`config.mk`:
```
export PLATFORM = asap7
export DESIGN_NAME = button_conditioner
export DESIGN_NICKNAME = d
export VERILOG_FILES = /design/src/rtl/button_conditioner.sv
export SDC_FILE = /design/constraint.sdc
export NUM_CORES = 1
export LEC_CHECK = 0
export BUFFER_PORTS_ARGS = -buffer_cell BUFx2_ASAP7_75t_R
export CELL_PAD_IN_SITES_DETAIL_PLACEMENT = 1
export CELL_PAD_IN_SITES_GLOBAL_PLACEMENT = 1
export CORE_MARGIN = 1.5
export CORE_UTILIZATION = 50
export CORNER = BC
export DETAILED_ROUTE_END_ITERATION = 8
export HOLD_SLACK_MARGIN = 12.0
export PLACE_DENSITY_LB_ADDON = 0.15
export SETUP_SLACK_MARGIN = 2.0
export SLEW_MARGIN = 40
export SYNTH_ARGS = -nofsm -noshare
export SYNTH_HDL_FRONTEND = slang
export SYNTH_SLANG_ARGS = --single-unit
export TNS_END_PERCENT = 50
```
`constraint.sdc`:
```
# times in ps, capacitances in fF
create_clock -name clk -period 360 [get_ports clk]
set_input_delay 36 -clock clk [delete_from_list [all_inputs] [get_ports clk]]
set_output_delay 36 -clock clk [all_outputs]
set_load 3 [all_outputs]
```
`src/rtl/button_conditioner.sv`:
```
// rtl/button_conditioner.sv - pushbutton synchroniser, debouncer and auto-repeat strobe generator
module button_conditioner #(
    parameter int NUM_BTN         = 3,
    parameter bit ACTIVE_LOW      = 1'b1,
    parameter int DEBOUNCE_CYCLES = 1000000,
    parameter int REPEAT_DELAY    = 25000000,
    parameter int REPEAT_RATE     = 5000000
) (
    input  logic               clk,
    input  logic               reset,
    input  logic [NUM_BTN-1:0] btn_pad,
    output logic [NUM_BTN-1:0] btn_level,
    output logic [NUM_BTN-1:0] btn_press,
    output logic [NUM_BTN-1:0] btn_release,
    output logic [NUM_BTN-1:0] btn_repeat
);

    // Debounce counter holds 1..DEBOUNCE_CYCLES and is never incremented past the top.
    localparam int CNT_W = $clog2(DEBOUNCE_CYCLES + 1);
    localparam logic [CNT_W-1:0] CNT_ONE = CNT_W'(1);
    localparam logic [CNT_W-1:0] CNT_TOP = CNT_W'(DEBOUNCE_CYCLES);

    // Repeat counter: a strobe fires on the cycle it would reach REPEAT_DELAY, so the
    // stored value tops out at REPEAT_DELAY-1 and then reloads to keep the REPEAT_RATE phase.
    localparam bit REPEAT_EN = (REPEAT_DELAY > 0);
    localparam int RPT_MAX   = REPEAT_EN ? REPEAT_DELAY : 1;
    localparam int RCNT_W    = $clog2(RPT_MAX + 1);
    localparam int RELOAD_I  = (REPEAT_RATE >= RPT_MAX) ? 0 : (RPT_MAX - REPEAT_RATE);
    localparam logic [RCNT_W-1:0] RCNT_LAST   = RCNT_W'(RPT_MAX - 1);
    localparam logic [RCNT_W-1:0] RCNT_RELOAD = RCNT_W'(RELOAD_I);

    // Synchroniser reset value is the pad level of a released button.
    localparam logic [NUM_BTN-1:0] PAD_RELEASED = {NUM_BTN{ACTIVE_LOW}};

    typedef enum logic [1:0] {
        IDLE     = 2'd0,
        DB_PRESS = 2'd1,
        HELD     = 2'd2,
        DB_REL   = 2'd3
    } state_t;

    logic [NUM_BTN-1:0] sync1_q;
    logic [NUM_BTN-1:0] sync2_q;

    // Two-flop synchroniser for the asynchronous pads, all channels together.
    always_ff @(posedge clk) begin
        if (reset) begin
            sync1_q <= PAD_RELEASED;
            sync2_q <= PAD_RELEASED;
        end else begin
            sync1_q <= btn_pad;
            sync2_q <= sync1_q;
        end
    end

    for (genvar g = 0; g < NUM_BTN; g++) begin : g_chan
        logic              p;
        state_t            state_q;
        state_t            state_d;
        logic [CNT_W-1:0]  cnt_q;
        logic [CNT_W-1:0]  cnt_d;
        logic [RCNT_W-1:0] rcnt_q;
        logic [RCNT_W-1:0] rcnt_d;
        logic              press_d;
        logic              release_d;
        logic              repeat_d;
        logic              level_d;
        logic              level_q;
        logic              press_q;
        logic              release_q;
        logic              repeat_q;

        // Polarity-normalised synchronised sample, 1 = pressed.
        assign p = ACTIVE_LOW ? ~sync2_q[g] : sync2_q[g];

        // State and counter registers; reset aborts any debounce or hold in progress.
        always_ff @(posedge clk) begin
            if (reset) begin
                state_q <= IDLE;
                cnt_q   <= '0;
                rcnt_q  <= '0;
            end else begin
                state_q <= state_d;
                cnt_q   <= cnt_d;
                rcnt_q  <= rcnt_d;
            end
        end

        // Next-state, counter updates and strobe decisions for this channel.
        always_comb begin
            state_d   = state_q;
            cnt_d     = cnt_q;
            rcnt_d    = rcnt_q;
            press_d   = 1'b0;
            release_d = 1'b0;
            repeat_d  = 1'b0;
            case (state_q)
                IDLE: begin
                    if (p) begin
                        state_d = DB_PRESS;
                        cnt_d   = CNT_ONE;
                    end
                end
                DB_PRESS: begin
                    if (!p) begin
                        state_d = IDLE;
                    end else if (cnt_q == CNT_TOP) begin
                        state_d = HELD;
                        rcnt_d  = '0;
                        press_d = 1'b1;
                    end else begin
                        cnt_d = cnt_q + 1'b1;
                    end
                end
                HELD: begin
                    if (!p) begin
                        state_d = DB_REL;
                        cnt_d   = CNT_ONE;
                    end else if (REPEAT_EN) begin
                        if (rcnt_q == RCNT_LAST) begin
                            rcnt_d   = RCNT_RELOAD;
                            press_d  = 1'b1;
                            repeat_d = 1'b1;
                        end else begin
                            rcnt_d = rcnt_q + 1'b1;
                        end
                    end
                end
                DB_REL: begin
                    // A bounce back to pressed returns to HELD with the repeat phase intact.
                    if (p) begin
                        state_d = HELD;
                    end else if (cnt_q == CNT_TOP) begin
                        state_d   = IDLE;
                        release_d = 1'b1;
                    end else begin
                        cnt_d = cnt_q + 1'b1;
                    end
                end
                default: begin
                    state_d = IDLE;
                end
            endcase
            level_d = (state_d == HELD) || (state_d == DB_REL);
        end

        // Registered outputs, launched on the same edge as the state transition.
        always_ff @(posedge clk) begin
            if (reset) begin
                level_q   <= 1'b0;
                press_q   <= 1'b0;
                release_q <= 1'b0;
                repeat_q  <= 1'b0;
            end else begin
                level_q   <= level_d;
                press_q   <= press_d;
                release_q <= release_d;
                repeat_q  <= repeat_d;
            end
        end

        assign btn_level[g]   = level_q;
        assign btn_press[g]   = press_q;
        assign btn_release[g] = release_q;
        assign btn_repeat[g]  = repeat_q;
    end

endmodule

```
# --- After elaboration in Yosys (flattened, before gate mapping) ---
# Cells that the tools add are included.
classes:
  n_addsub: 6
  n_eq_ne: 39
  mux: 69
  bitwise: 9
  reduce_logical: 21
op_table:
  columns: ["cell", "n"]
  rows:
  - ["20-bit two-way mux", 15]
  - ["25-bit two-way mux", 12]
  - ["20-bit case mux with 4 select lines", 3]
  - ["25-bit case mux with 2 select lines", 3]
  - ["25-bit by 1-bit adder with 25-bit output, second input constant", 3]
  - ["25-bit == test, second input constant", 3]
  - ["20-bit by 1-bit adder with 20-bit output, second input constant", 3]
  - ["20-bit == test, second input constant", 3]
  - ["2-bit two-way mux", 18]
  - ["2-bit != test, second input constant", 18]
  - ["2-bit == test, second input constant", 12]
  - ["2-bit case mux with 4 select lines", 3]
  - ["4-bit AND reduction", 6]
  - ["1-bit two-way mux", 12]
  - ["1-bit NOT", 9]
  - ["3-bit OR reduction", 3]
  - ["2-bit by 1-bit == test with 1-bit output, second input constant", 3]
  - ["2-bit logical NOT", 3]
  - ["1-bit case mux with 2 select lines", 3]
  - ["2-bit nonzero test", 3]
  - ["2-bit OR reduction", 3]
  - ["1-bit logical OR", 3]
word_totals:
  ff_bits: 159
  in_bits: 5
  out_inout_bits: 12
  word_cells: 167

# --- Logic depth before layout (Yosys ltp) ---
# Gate-level depths: netlist of the first run.
depth:
  ltp_word: 6
  mapped_depth: 9
  ltp_nobuf: 6

# --- Worst setup path before layout of the first run ---
# No wires, ideal clock.
synth_path:
  path_kind: "register -> register"
  from: "reg g_chan[0].rcnt_q[0]"
  to: "reg g_chan[0].rcnt_q[22]"
  arrival_time_ps: 241.8
  t_required_ps: 344.6
  slack_ps: 102.9
  path_stages_with_launch: 9
  cell_sequence: "DFFHQNx1 > BUFx6f > OR5x1 > BUFx6f > OR5x2 > OR4x2 > OR3x1 > NAND2x1 > AND4x2"
synth_via:
  elab_chain_len: 4
  word_cells_on_any_way: 5
  classes_between: "add/sub: 1; eq/ne: 1; mux: 3"
synth_lines:
  columns: ["element", "line", "rtl"]
  rows:
  - ["start, declared", "62", "logic [RCNT_W-1:0] rcnt_q;"]
  - ["start signal, assigned", "85", "rcnt_q <= rcnt_d;"]
  - ["25-bit by 1-bit adder with 25-bit output / 25-bit == test (equally long branches)", "125, 120", null]
  - ["25-bit two-way mux *", "120", "if (rcnt_q == RCNT_LAST) begin"]
  - ["25-bit two-way mux *", "116", "if (!p) begin"]
  - ["25-bit case mux with 2 select lines *", "97", "case (state_q)"]
# Every way passes the cells marked *; elsewhere a longest branch is shown, timed or not. The select of a mux whose other input is x is not followed.
# A chain may end at the register's enable or synchronous reset.

# --- Worst setup path in the final report of the first run ---
layout_path:
  from: "reg sync2_q[2]"
  to: "reg g_chan[2].cnt_q[17]"
layout_via:
  elab_chain_len: 2
  word_cells_on_any_way: 5
  classes_between: "eq/ne: 4; reduce/logical: 1"
layout_lines:
  columns: ["element", "line", "rtl"]
  rows:
  - ["start, declared", "43", "logic [NUM_BTN-1:0] sync2_q;"]
  - ["start signal, assigned", "52", "sync2_q <= sync1_q;"]
  - ["2-bit != test (no line)", null, null]
  - ["4-bit AND reduction (no line) *", null, null]
  - ["end signal, assigned", "84", "cnt_q <= cnt_d;"]
  - ["end, declared", "60", "logic [CNT_W-1:0] cnt_q;"]
# Every way passes the cells marked *; elsewhere a longest branch is shown, timed or not.

==> flow_metrics.tcl, run 1 <==
set metrics [dict create \
    status "finished, final reports clean" \
    floorplan.core_area_um2 225 \
    fp.dieH_um 18.2 \
    synthesis.instances 878 \
    internal_power_mw 1.21 \
    maxCapViolations 0 \
    boundaryPins 17 \
    drt_iter0_markers 138 \
    timing.max_slew.rel_slack_pct 68.2 \
    synth.avg_cell_area_um2 0.131 \
    synth_flop_cell "DFFHQNx1" \
    drt_pass1_iterations 4 \
    cts_tree "done" \
    post-route-period-util_pct 77.2 \
    slowest_delay_ps 64 \
    wl_m4_um 90 \
    number_of_buffers_created_by_cts 17 \
    combPwrFrac_pct 2.1 \
    dr_total_vias 7654 \
    yosysWarningCount 1 \
    globalplace.congestion 0.568 \
    grt.total_usage_pct 7.95 \
    final.setup.tns_ps 0 \
    clock-sinks 156 \
    arrival_ps 332 \
    synth_common_cells "DFFHQNx1 (156), INVx1 (74), AND3x1 (68), OR3x1 (63), NAND2x1 (54)" \
    holdCritPathClass "primary input to register" \
    critical_path_buf_inv_count 0 \
    syn_to_final_growth_pct 7.44 \
    num_antenna_cells 0 \
    clkPwrFrac_pct 53.9 \
    tightest_slew_ps 102 \
    gr_overflow_total 0 \
    rr_endpoint "g_chan[2].cnt_q[17]" \
    hp-start "reset" \
    hold_viol_final 0 \
    m2Wirelength_um 877 \
    largest_net_degree_at_the_start_of_global_routing 21 \
    required_time_of_the_critical_path_ps 414 \
    hold_path_depth 3 \
    netlist.top_cell.by_area "DFFHQNx1" \
    cts-root-to-sink-buffers 2 \
    maxClockFrequency_ghz 3.60 \
    detail_route.wirelength_mm 2.08 \
    min_period_ps 278 \
    cts_root_buf "BUFx4" \
    synth-seq-cells 156 \
    grt_setup_unrepaired "no" \
    pwr_density_cell_nw_per_um2 12100 \
    crit_path_start_kind "register" \
    top_layer_used "M5" \
    async_reset_ff_share_pct 0 \
    timing_max_transition_violations_final 0 \
    detailed_place_hpwl_mm 1.48 \
    netSwitchingPower_uw 286 \
    fraction_of_power_spent_switching_nets_pct 19.1 \
    routedWlPerCell_um 2.08 \
    avgViaCountPerCell 7.66 \
    grt_first_pass_wirelength_mm 3.54 \
    die_w_um 18.2 \
    num_rows 55 \
    m3RoutedLength_mm 1.08 \
    layout.filler_cells 1466 \
    floorplan.initialDensity_pct 51.3 \
    post-route-util_pct 55.1 \
    cts-htree-levels 4 \
    drc 0 \
    critical-path-top-delay-family "simple AND/OR/NAND/NOR gates" \
    clock-skew-final_ps 4.16 \
    final_layout_size_suffix_gt1_share_pct 26.3 \
    postRouteAntennaNets 0 \
    crit-reg2reg-launch "sync2_q[2]" \
    power.leakage_nw 76.9 \
    netlist_top_cells_area "DFFHQNx1 (39%), AND3x1 (5.2%), OR3x1 (4.8%), NAND2x1 (4.1%), OAI21x1 (4.0%)" \
    crit_path_top_delay_cell "DFFHQNx1" \
    port_buffers 16 \
    path_cells "XOR2x2 -> OR3x1 -> OR5x1 -> OR3x1 -> XOR2x2 -> AND2x2" \
    grt_pass1_vias 7523 \
    design.final.nets 881 \
    crit_type "register to register" \
    insertion_delay_ps 63 \
    ctsResizeCount 0 \
    fin_cells 999 \
    synth_cell_type_count 34 \
    post-synth-top-count-cell "DFFHQNx1" \
    placed_cells 957 \
    vdd_drop_max_uv 4370 \
    die_area_um2 330 \
    worst_r2r_path_depth 6 \
    min_to "g_chan[1].rcnt_q[21]" \
    seqPwrFrac_pct 44.0 \
    end_kind "register" \
    post-synth-top-area-fraction_pct 39.5 \
    synth.cell_area_um2 115 \
    finalSetupViolations 0 \
    r2r_setup_slack_ps 82 \
    clkSlewWorstSetupHoldPaths_ps 13 \
    synth_net_count 883 \
    sequential_element_share_of_the_synthesized_area_pct 39.5 \
    critPathMaxFanout 11 \
]
-- state kept, by name, summed over array words and instances (netlist names) --
name,flops
g_chan.press_q,3
g_chan.repeat_q,3
g_chan.cnt_q,60
sync2_q,3
g_chan.release_q,3
g_chan.rcnt_q,75
g_chan.state_q,6
sync1_q,3
-- cells in the final DEF, fill, tap and decap left out, drive strengths merged --
cell,instances
AO32,2
AO31,3
AO21,23
AND5,13
NAND3,4
OR3,63
NOR2,43
BUF,60
NOR3,12
DFFHQN,156
AOI22,3
AOI211,7
OAI21,40
INV,76
NAND2,54
OAI22,1
AND4,20
AOI221,2
AOI21,13
OR2,25
XNOR2,22
AO221,3
XOR2,15
AND3,68
OR4,40
AND2,51
OA211,36
OA21,15
OR5,18
OA22,1
-- final cells by class --
| cell class | instances | area (um2) | area share (%) |
|---|---|---|---|
| repair buffers | 30 | 2.25 | 1.81 |
| clock buffers | 30 | 6.91 | 5.58 |
| multi-input cells | 597 | 62.5 | 50.5 |
| clock inverters | 2 | 0.146 | 0.118 |
| well taps | 110 | 3.21 | 2.59 |
| inverters | 74 | 3.24 | 2.61 |
| flip-flops and latches | 156 | 45.5 | 36.7 |
-- power by group through the flow --
stage | combinational (mW) | sequential [mW] | clock, mW
3_3_place_gp | 0.0289 | 0.681 | 0
6_report | 0.0313 | 0.660 | 0.807
2_1_floorplan | 0.0286 | 0.679 | 0
4_1_cts | 0.0315 | 0.660 | 0.815
5_1_grt | 0.0330 | 0.659 | 0.837
3_5_place_dp | 0.0292 | 0.681 | 0
-- metrics by stage --
step	power [mW]	hold slack (ps)	cell area (um2)	setup slack, ps
finish	1.50	16.2	124	82.1
global route	1.53	15.3	124	74.3
CTS	1.51	15.9	124	82.1
detailed placement	0.710	31.1	116	78.8
global placement	0.710	30.9	116	82.8
floorplan	0.707	30.4	115	103
-- worst max-delay path by stage --
stage	start	endpoint	slack [ps]	depth (start not counted)
3_5_place_dp	sync2_q[2]	g_chan[2].cnt_q[17]	79	6
5_1_grt	sync2_q[2]	g_chan[2].cnt_q[17]	74	6
6_report	sync2_q[2]	g_chan[2].cnt_q[17]	82	6
2_1_floorplan	g_chan[0].rcnt_q[0]	g_chan[0].rcnt_q[22]	103	8
4_1_cts	sync2_q[2]	g_chan[2].cnt_q[17]	82	6
3_3_place_gp	sync2_q[2]	g_chan[2].cnt_q[17]	83	6
-- metal layers --
metal | track usage [%] | vias up
M1 | - | 3090
M2 | 18.7 | 4307
M6 | 0 | 0
M4 | 1.59 | 27
M7 | 0 | -
M5 | 1.67 | 0
M3 | 16.6 | 230
-- kinds of logic after synthesis --
logic type             after synthesis  share of synthesized area (%)
flip-flops                         156                           39.5
buffers and inverters              125                           6.23
XOR/XNOR                            37                           5.15
AO/OA/AOI/OAI                      149                           15.3
AND/OR/NAND/NOR                    411                           33.8
-- what timing repair did --
item | CTS | global route
endpoints found under the hold margin | 5 | 0
setup endpoints to repair | 0 | 0
setup buffers | 0 | 0
hold buffers | 10 | 0
-- worst reg2reg max path, delay by kind of cell (launching register included) --
kind                      cells  stage delay (ps)
DFF                           1               64
and+or+nand+nor               4              141
xor gates and xnor gates      2               65
(Power assumes the default switching activity.)
==> inputs of run 2 (changes only) <==
- ABC_AREA: unset -> 1
- clock period: 360 -> 290 ps (I/O delays scaled with it)
==> run 2 against run 1 <==
  * Synthesized area is 38% higher
  * Combinational power up 130%
  * Die area grew 32%
  * Via count increased by 34%
  * Sequential power is 24% higher
  * Count of clock-buffer cells in the layout fell by 10
  * Critical path depth up 4
  * Critical path type unchanged
  * Critical endpoint is now g_chan[0].rcnt_q[9]
  * Largest power group is now registers
  * Highest routed layer unchanged
==> flow_metrics.tcl, run 2 <==
set metrics [dict create \
    status "finished, final reports clean" \
    critical_path.endpoint "g_chan[0].rcnt_q[9]" \
    synth_net_count 1371 \
    seqPwrFrac_pct 48.0 \
    largest_register_ff_count 75 \
    gr_overflow_total 0 \
    yosysWarningCount 1 \
    syn_to_final_growth_pct 4.74 \
    die_area_um2 435 \
    cts_tree "done" \
    hold_path_depth 4 \
    port_buffers 16 \
    synth.cell_area_um2 159 \
    internal_power_mw 1.30 \
    largest_net_degree_at_the_start_of_global_routing 33 \
    cts_post_setup_buffers_inserted 0 \
    netlist_top_cells_area "DFFHQNx1 (29%), NAND2x1 (13%), NOR2x1 (13%), AOI21x1 (8.0%), NAND3x1 (5.1%)" \
    end_kind "register" \
    grt.total_usage_pct 8.37 \
    number_of_buffers_created_by_cts 17 \
    crit-reg2reg-launch "g_chan[0].state_q[0]" \
    commonest_cells_after_routing_fill_and_taps_aside "NAND2x1 (235), NOR2x1 (230), INVx1 (157)" \
    power.leakage_nw 99.8 \
    synth-seq-cells 156 \
    cts-htree-levels 4 \
    placed_cells 1468 \
    required_time_of_the_critical_path_ps 345 \
    clkPwrFrac_pct 47.9 \
    synth.avg_cell_area_um2 0.117 \
    tightest_slew_ps 141 \
    worst_r2r_path_depth 10 \
    timing.critical_path.from "g_chan[0].state_q[0]" \
    floorplan.initialDensity_pct 51.0 \
    avgViaCountPerCell 6.79 \
    clock-skew-final_ps 5.19 \
    post-synth-top-count-cell "NAND2x1" \
    grt_first_pass_wirelength_mm 4.83 \
    wl_m4_um 108 \
    post-route-period-util_pct 83.6 \
    post-synth-top-area-fraction_pct 28.5 \
    layout.cells.most_common "NAND2x1" \
    min_period_ps 242 \
    drt_pass1_iterations 3 \
    detail_route.wirelength_mm 2.91 \
    dr_total_vias 10259 \
    drc 0 \
    grt_pass1_vias 10192 \
    netSwitchingPower_uw 403 \
    design.final.nets 1375 \
    maxCapViolations 0 \
    m2Wirelength_mm 1.25 \
    insertion_delay_ps 65 \
    netlist.top_cell.by_area "DFFHQNx1" \
    timing.max_slew.rel_slack_pct 55.9 \
    fp.dieH_um 20.9 \
    hold_viol_final 0 \
    rr_endpoint "g_chan[0].rcnt_q[9]" \
    synth_cell_type_count 35 \
    cts-root-to-sink-buffers 2 \
    m3RoutedLength_mm 1.53 \
    pwr_density_cell_nw_per_um2 10200 \
    r2r_setup_slack_ps 48 \
    num_antenna_cells 0 \
    clock-sinks 156 \
    timing_max_transition_violations_final 0 \
    top_register "g_chan.rcnt_q" \
    maxClockFrequency_ghz 4.12 \
    final.setup.tns_ps 0 \
    die_w_um 20.9 \
    combPwrFrac_pct 4.2 \
    synth_flop_cell "DFFHQNx1" \
    arrival_ps 298 \
    top_regs "g_chan.rcnt_q (75), g_chan.cnt_q (60), g_chan.state_q (6)" \
    crit_type "register to register" \
    grt_setup_unrepaired "no" \
    async_reset_ff_share_pct 0 \
    fraction_of_power_spent_switching_nets_pct 23.6 \
    globalplace.congestion 0.520 \
    finalSetupViolations 0 \
    critPathMaxFanout 20 \
    floorplan.core_area_um2 313 \
    synth_common_cells "NAND2x1 (235), NOR2x1 (230), INVx1 (157), DFFHQNx1 (156), AOI21x1 (109)" \
    clkSlewWorstSetupHoldPaths_ps 14 \
    num_rows 65 \
    postRouteAntennaNets 0 \
    boundaryPins 17 \
    crit_path_start_kind "register" \
    fin_cells 1511 \
    cts_root_buf "BUFx4" \
    final_layout_size_suffix_gt1_share_pct 17.9 \
    holdCritPathClass "primary input to register" \
    vdd_drop_max_uv 4750 \
    routedWlPerCell_um 1.93 \
    drt_iter0_markers 152 \
    synthesis.instances 1366 \
    sequential_element_share_of_the_synthesized_area_pct 28.5 \
    detailed_place_hpwl_mm 2.23 \
]
==> run 2: changes by cell type after synthesis, sizes merged, moves of 16 or more <==
cell,before,now
NAND2,54,249
NOR2,43,238
INV,74,171
AOI21,13,109
OR3,63,3
NAND3,4,51
OA211,36,1
OR4,40,12
OA21,15,38
XNOR2,22,1
AND3,68,52
==> run 2: power by group through the flow <==
stage | clock (mW) | combinational [mW] | sequential, mW
4_1_cts | 0.829 | 0.0717 | 0.818
2_1_floorplan | 0 | 0.0622 | 0.843
3_3_place_gp | 0 | 0.0676 | 0.844
6_report | 0.816 | 0.0713 | 0.818
3_5_place_dp | 0 | 0.0677 | 0.844
5_1_grt | 0.853 | 0.0750 | 0.817
==> run 2: timing repair <==
action,CTS,global route
hold endpoints to repair,13,0
hold buffers,13,0
resized for setup,0,0
==> run 2: stage by stage <==
| step | cell area (um2) | hold WS (ps) | util, % | setup WS (ps) | total power [mW] |
|---|---|---|---|---|---|
| final | 167 | 17.3 | 53.4 | 47.5 | 1.70 |
| after detailed placement | 161 | 30.9 | 51.4 | 50.0 | 0.912 |
| after floorplan | 159 | 30.4 | - | 78.4 | 0.906 |
| after global routing | 167 | 15.3 | 53.4 | 40.9 | 1.74 |
| after global placement | 161 | 30.6 | 51.4 | 53.5 | 0.912 |
| after CTS | 167 | 13.9 | 53.4 | 51.9 | 1.72 |
==> run 2: cell families after synthesis <==
logic type | after synthesis | synth area share, %
and+or+nand+nor | 708 | 43.4
AOI/OAI and AO/OA | 241 | 17.0
buffers and inverters | 233 | 8.25
DFF | 156 | 28.5
xor gates and xnor gates | 28 | 2.82
==> run 2: critical path, stage by stage, from the launching register on <==
cell      delay (ps)
DFFHQNx1          60
INVx5             17
AND3x1            22
NAND2x1           11
NOR2x2            11
NAND2x2           11
OAI21x1           15
BUFx3             35
NAND2x1           15
AND2x2            20
NOR2x1             7
==> run 2: worst min path at each step <==
| stage | from | end | slack [ps] |
|---|---|---|---|
| floorplan | sync1_q[0] | sync2_q[0] | 30 |
| global placement | sync1_q[0] | sync2_q[0] | 31 |
| detailed placement | sync1_q[0] | sync2_q[0] | 31 |
| CTS | reset | g_chan[1].rcnt_q[22] | 14 |
| global route | reset | g_chan[1].rcnt_q[18] | 15 |
| finish | reset | g_chan[1].rcnt_q[18] | 17 |
==> run 2: metal layers <==
metal,share of wire [%],GRT usage [%]
M7,0,0
M6,0,0
M5,0.79,1.16
M4,3.7,1.92
M3,52,18.2
M2,43,19.0
==> run 2: final cells by class <==
type / count / area, um2
Fill cell: 2262 / 146
Multi-Input combinational cell: 977 / 101
Sequential cell: 156 / 45.5
Inverter: 171 / 7.77
Clock buffer: 20 / 4.48
Tap cell: 130 / 3.79
Timing Repair Buffer: 47 / 3.75
Clock inverter: 10 / 0.948
==> inputs of run 3 (changes only) <==
- clock period: 290 -> 230 ps (I/O delays scaled with it)
==> run 3 against run 2 <==
  * First-iteration DRC count is 25% higher
  * Worst hold slack got worse by 0.94 ps
  * Count of clock-buffer cells in the layout grew 9
  * Global-route usage is 0.24 points higher
  * Clock power increased by 47%
  * Sequential share of layout area is 1.0 points lower
  * Final area up 3.8%
  * Routed wire length increased by 2.7%
  * Register-to-register slack got worse by 35 ps
  * Sequential power grew 26%
  * Via count increased by 2.9%
  * Sequential cell count is the same
  * Largest power group is now the clock network
  * Highest routed layer unchanged
==> flow_metrics.tcl, run 3 (same netlist as run 2, synthesis figures left out) <==
set metrics [dict create \
    holdCritPathClass "primary input to register" \
    cts-htree-levels 4 \
    end_kind "register" \
    globalplace.congestion 0.535 \
    status "finished, final reports clean" \
    maxCapViolations 0 \
    drt_iter0_markers 190 \
    final.setup.tns_ps 0 \
    die_area_um2 435 \
    post-route-period-util_pct 94.6 \
    avgViaCountPerCell 6.73 \
    routedWlPerCell_um 1.91 \
    maxClockFrequency_ghz 4.59 \
    placed_cells 1521 \
    die_w_um 20.9 \
    largest_net_degree_at_the_start_of_global_routing 30 \
    cts-root-to-sink-buffers 2 \
    detailed_place_hpwl_mm 2.30 \
    grt_setup_unrepaired "no" \
    post-route-util_pct 55.5 \
    worst_r2r_path_depth 9 \
    largest_register_ff_count 75 \
    top_regs "g_chan.rcnt_q (75), g_chan.cnt_q (60), g_chan.state_q (6)" \
    power.leakage_nw 109 \
    tightest_slew_ps 77.1 \
    required_time_of_the_critical_path_ps 281 \
    syn_to_final_growth_pct 8.77 \
    min_period_ps 218 \
    timing_max_transition_violations_final 0 \
    clkSlewWorstSetupHoldPaths_ps 13 \
    fraction_of_power_spent_switching_nets_pct 20.8 \
    layout.cells.most_common "NAND2x1" \
    timing.max_slew.rel_slack_pct 75.9 \
    insertion_delay_ps 64 \
    design.final.nets 1430 \
    gr_overflow_total 0 \
    cts_root_buf "BUFx4" \
    internal_power_mw 1.84 \
    grt.total_usage_pct 8.61 \
    num_rows 65 \
    clkPwrFrac_pct 51.5 \
    top_register "g_chan.rcnt_q" \
    m3RoutedLength_mm 1.60 \
    seqPwrFrac_pct 44.2 \
    floorplan.core_area_um2 313 \
    wl_m4_um 129 \
    hold_path_depth 4 \
    clock-skew-final_ps 4.62 \
    vdd_drop_max_uv 7010 \
    drc 0 \
    commonest_cells_after_routing_fill_and_taps_aside "NAND2x1 (235), NOR2x1 (229), INVx1 (157)" \
    clock-sinks 156 \
    hold_viol_final 0 \
    netSwitchingPower_uw 485 \
    fin_cells 1568 \
    number_of_buffers_created_by_cts 17 \
    arrival_ps 269 \
    crit_path_start_kind "register" \
    fp.dieH_um 20.9 \
    detail_route.wirelength_mm 2.99 \
    floorplan.initialDensity_pct 51.0 \
    dr_total_vias 10552 \
    m2Wirelength_mm 1.22 \
    critPathMaxFanout 11 \
    cts_tree "done" \
    r2r_setup_slack_ps 12 \
    port_buffers 16 \
    boundaryPins 17 \
    final_layout_size_suffix_gt1_share_pct 21.3 \
    grt_first_pass_wirelength_mm 4.95 \
    pwr_density_cell_nw_per_um2 13400 \
    postRouteAntennaNets 0 \
    drt_pass1_iterations 3 \
    grt_pass1_vias 10490 \
    crit_type "register to register" \
    num_antenna_cells 0 \
    finalSetupViolations 0 \
    combPwrFrac_pct 4.2 \
]
## run 3: cell types whose count changed in the layout (fill, tap and decap cells not counted), sizes merged
cell	delta
BUF	+64
INV	-7
## run 3: routing by layer
layer / part of all wire, % / vias up / GRT usage (%)
M1: - / 4432 / -
M2: 41 / 5865 / 18.8
M3: 54 / 229 / 19.4
M4: 4.3 / 26 / 1.54
M5: 1.2 / 0 / 1.57
M6: 0 / 0 / 0
M7: 0 / - / 0
## run 3: per-stage QoR
step | hold slack, ps | cell area, um2 | worst slack [ps] | power (mW)
detailed placement | 31.2 | 166 | 5.77 | 1.16
global route | 16.8 | 173 | 2.32 | 2.38
global placement | 30.5 | 166 | 9.97 | 1.16
CTS | 14.0 | 173 | 8.71 | 2.34
finish | 16.3 | 173 | 12.4 | 2.33
floorplan | 27.6 | 159 | 18.4 | 1.14
## run 3: final cells by class
class / instances / area, um2
Fill cell: 2329 / 139
Multi-Input combinational cell: 977 / 101
Sequential cell: 156 / 45.5
Timing Repair Buffer: 102 / 8.95
Inverter: 171 / 7.77
Clock buffer: 29 / 6.30
Tap cell: 130 / 3.79
Clock inverter: 3 / 0.262
## run 3: repair_timing
action | 4_1_cts | 5_1_grt
hold buffers | 14 | 0
setup buffers | 0 | 1
setup endpoints to repair | 0 | 5
resized for setup | 0 | 2
hold endpoints to repair | 56 | 0
## run 3: power by group through the flow
| stage | clock, mW | sequential (mW) | combinational, mW |
|---|---|---|---|
| 2_1_floorplan | 0 | 1.06 | 0.0784 |
| 3_3_place_gp | 0 | 1.06 | 0.0926 |
| 3_5_place_dp | 0 | 1.06 | 0.0932 |
| 4_1_cts | 1.21 | 1.03 | 0.0987 |
| 5_1_grt | 1.24 | 1.03 | 0.103 |
| 6_report | 1.20 | 1.03 | 0.0979 |
## run 3: final timing paths
path,to,start
min reg2reg,sync2_q[1],sync1_q[1]
min,g_chan[0].rcnt_q[18],reset
max reg2reg,g_chan[1].rcnt_q[7],g_chan[1].cnt_q[9]
max,g_chan[1].rcnt_q[7],g_chan[1].cnt_q[9]
## run 3: critical path, stage by stage, from the launching register on
cell	delay, ps
DFFHQNx1	48
INVx2	13
NAND2x1	11
NOR2x1	10
NAND2x1	16
NOR3x1	23
AOI21x1	27
BUFx3	31
NOR2x1	12
AOI211x1	11
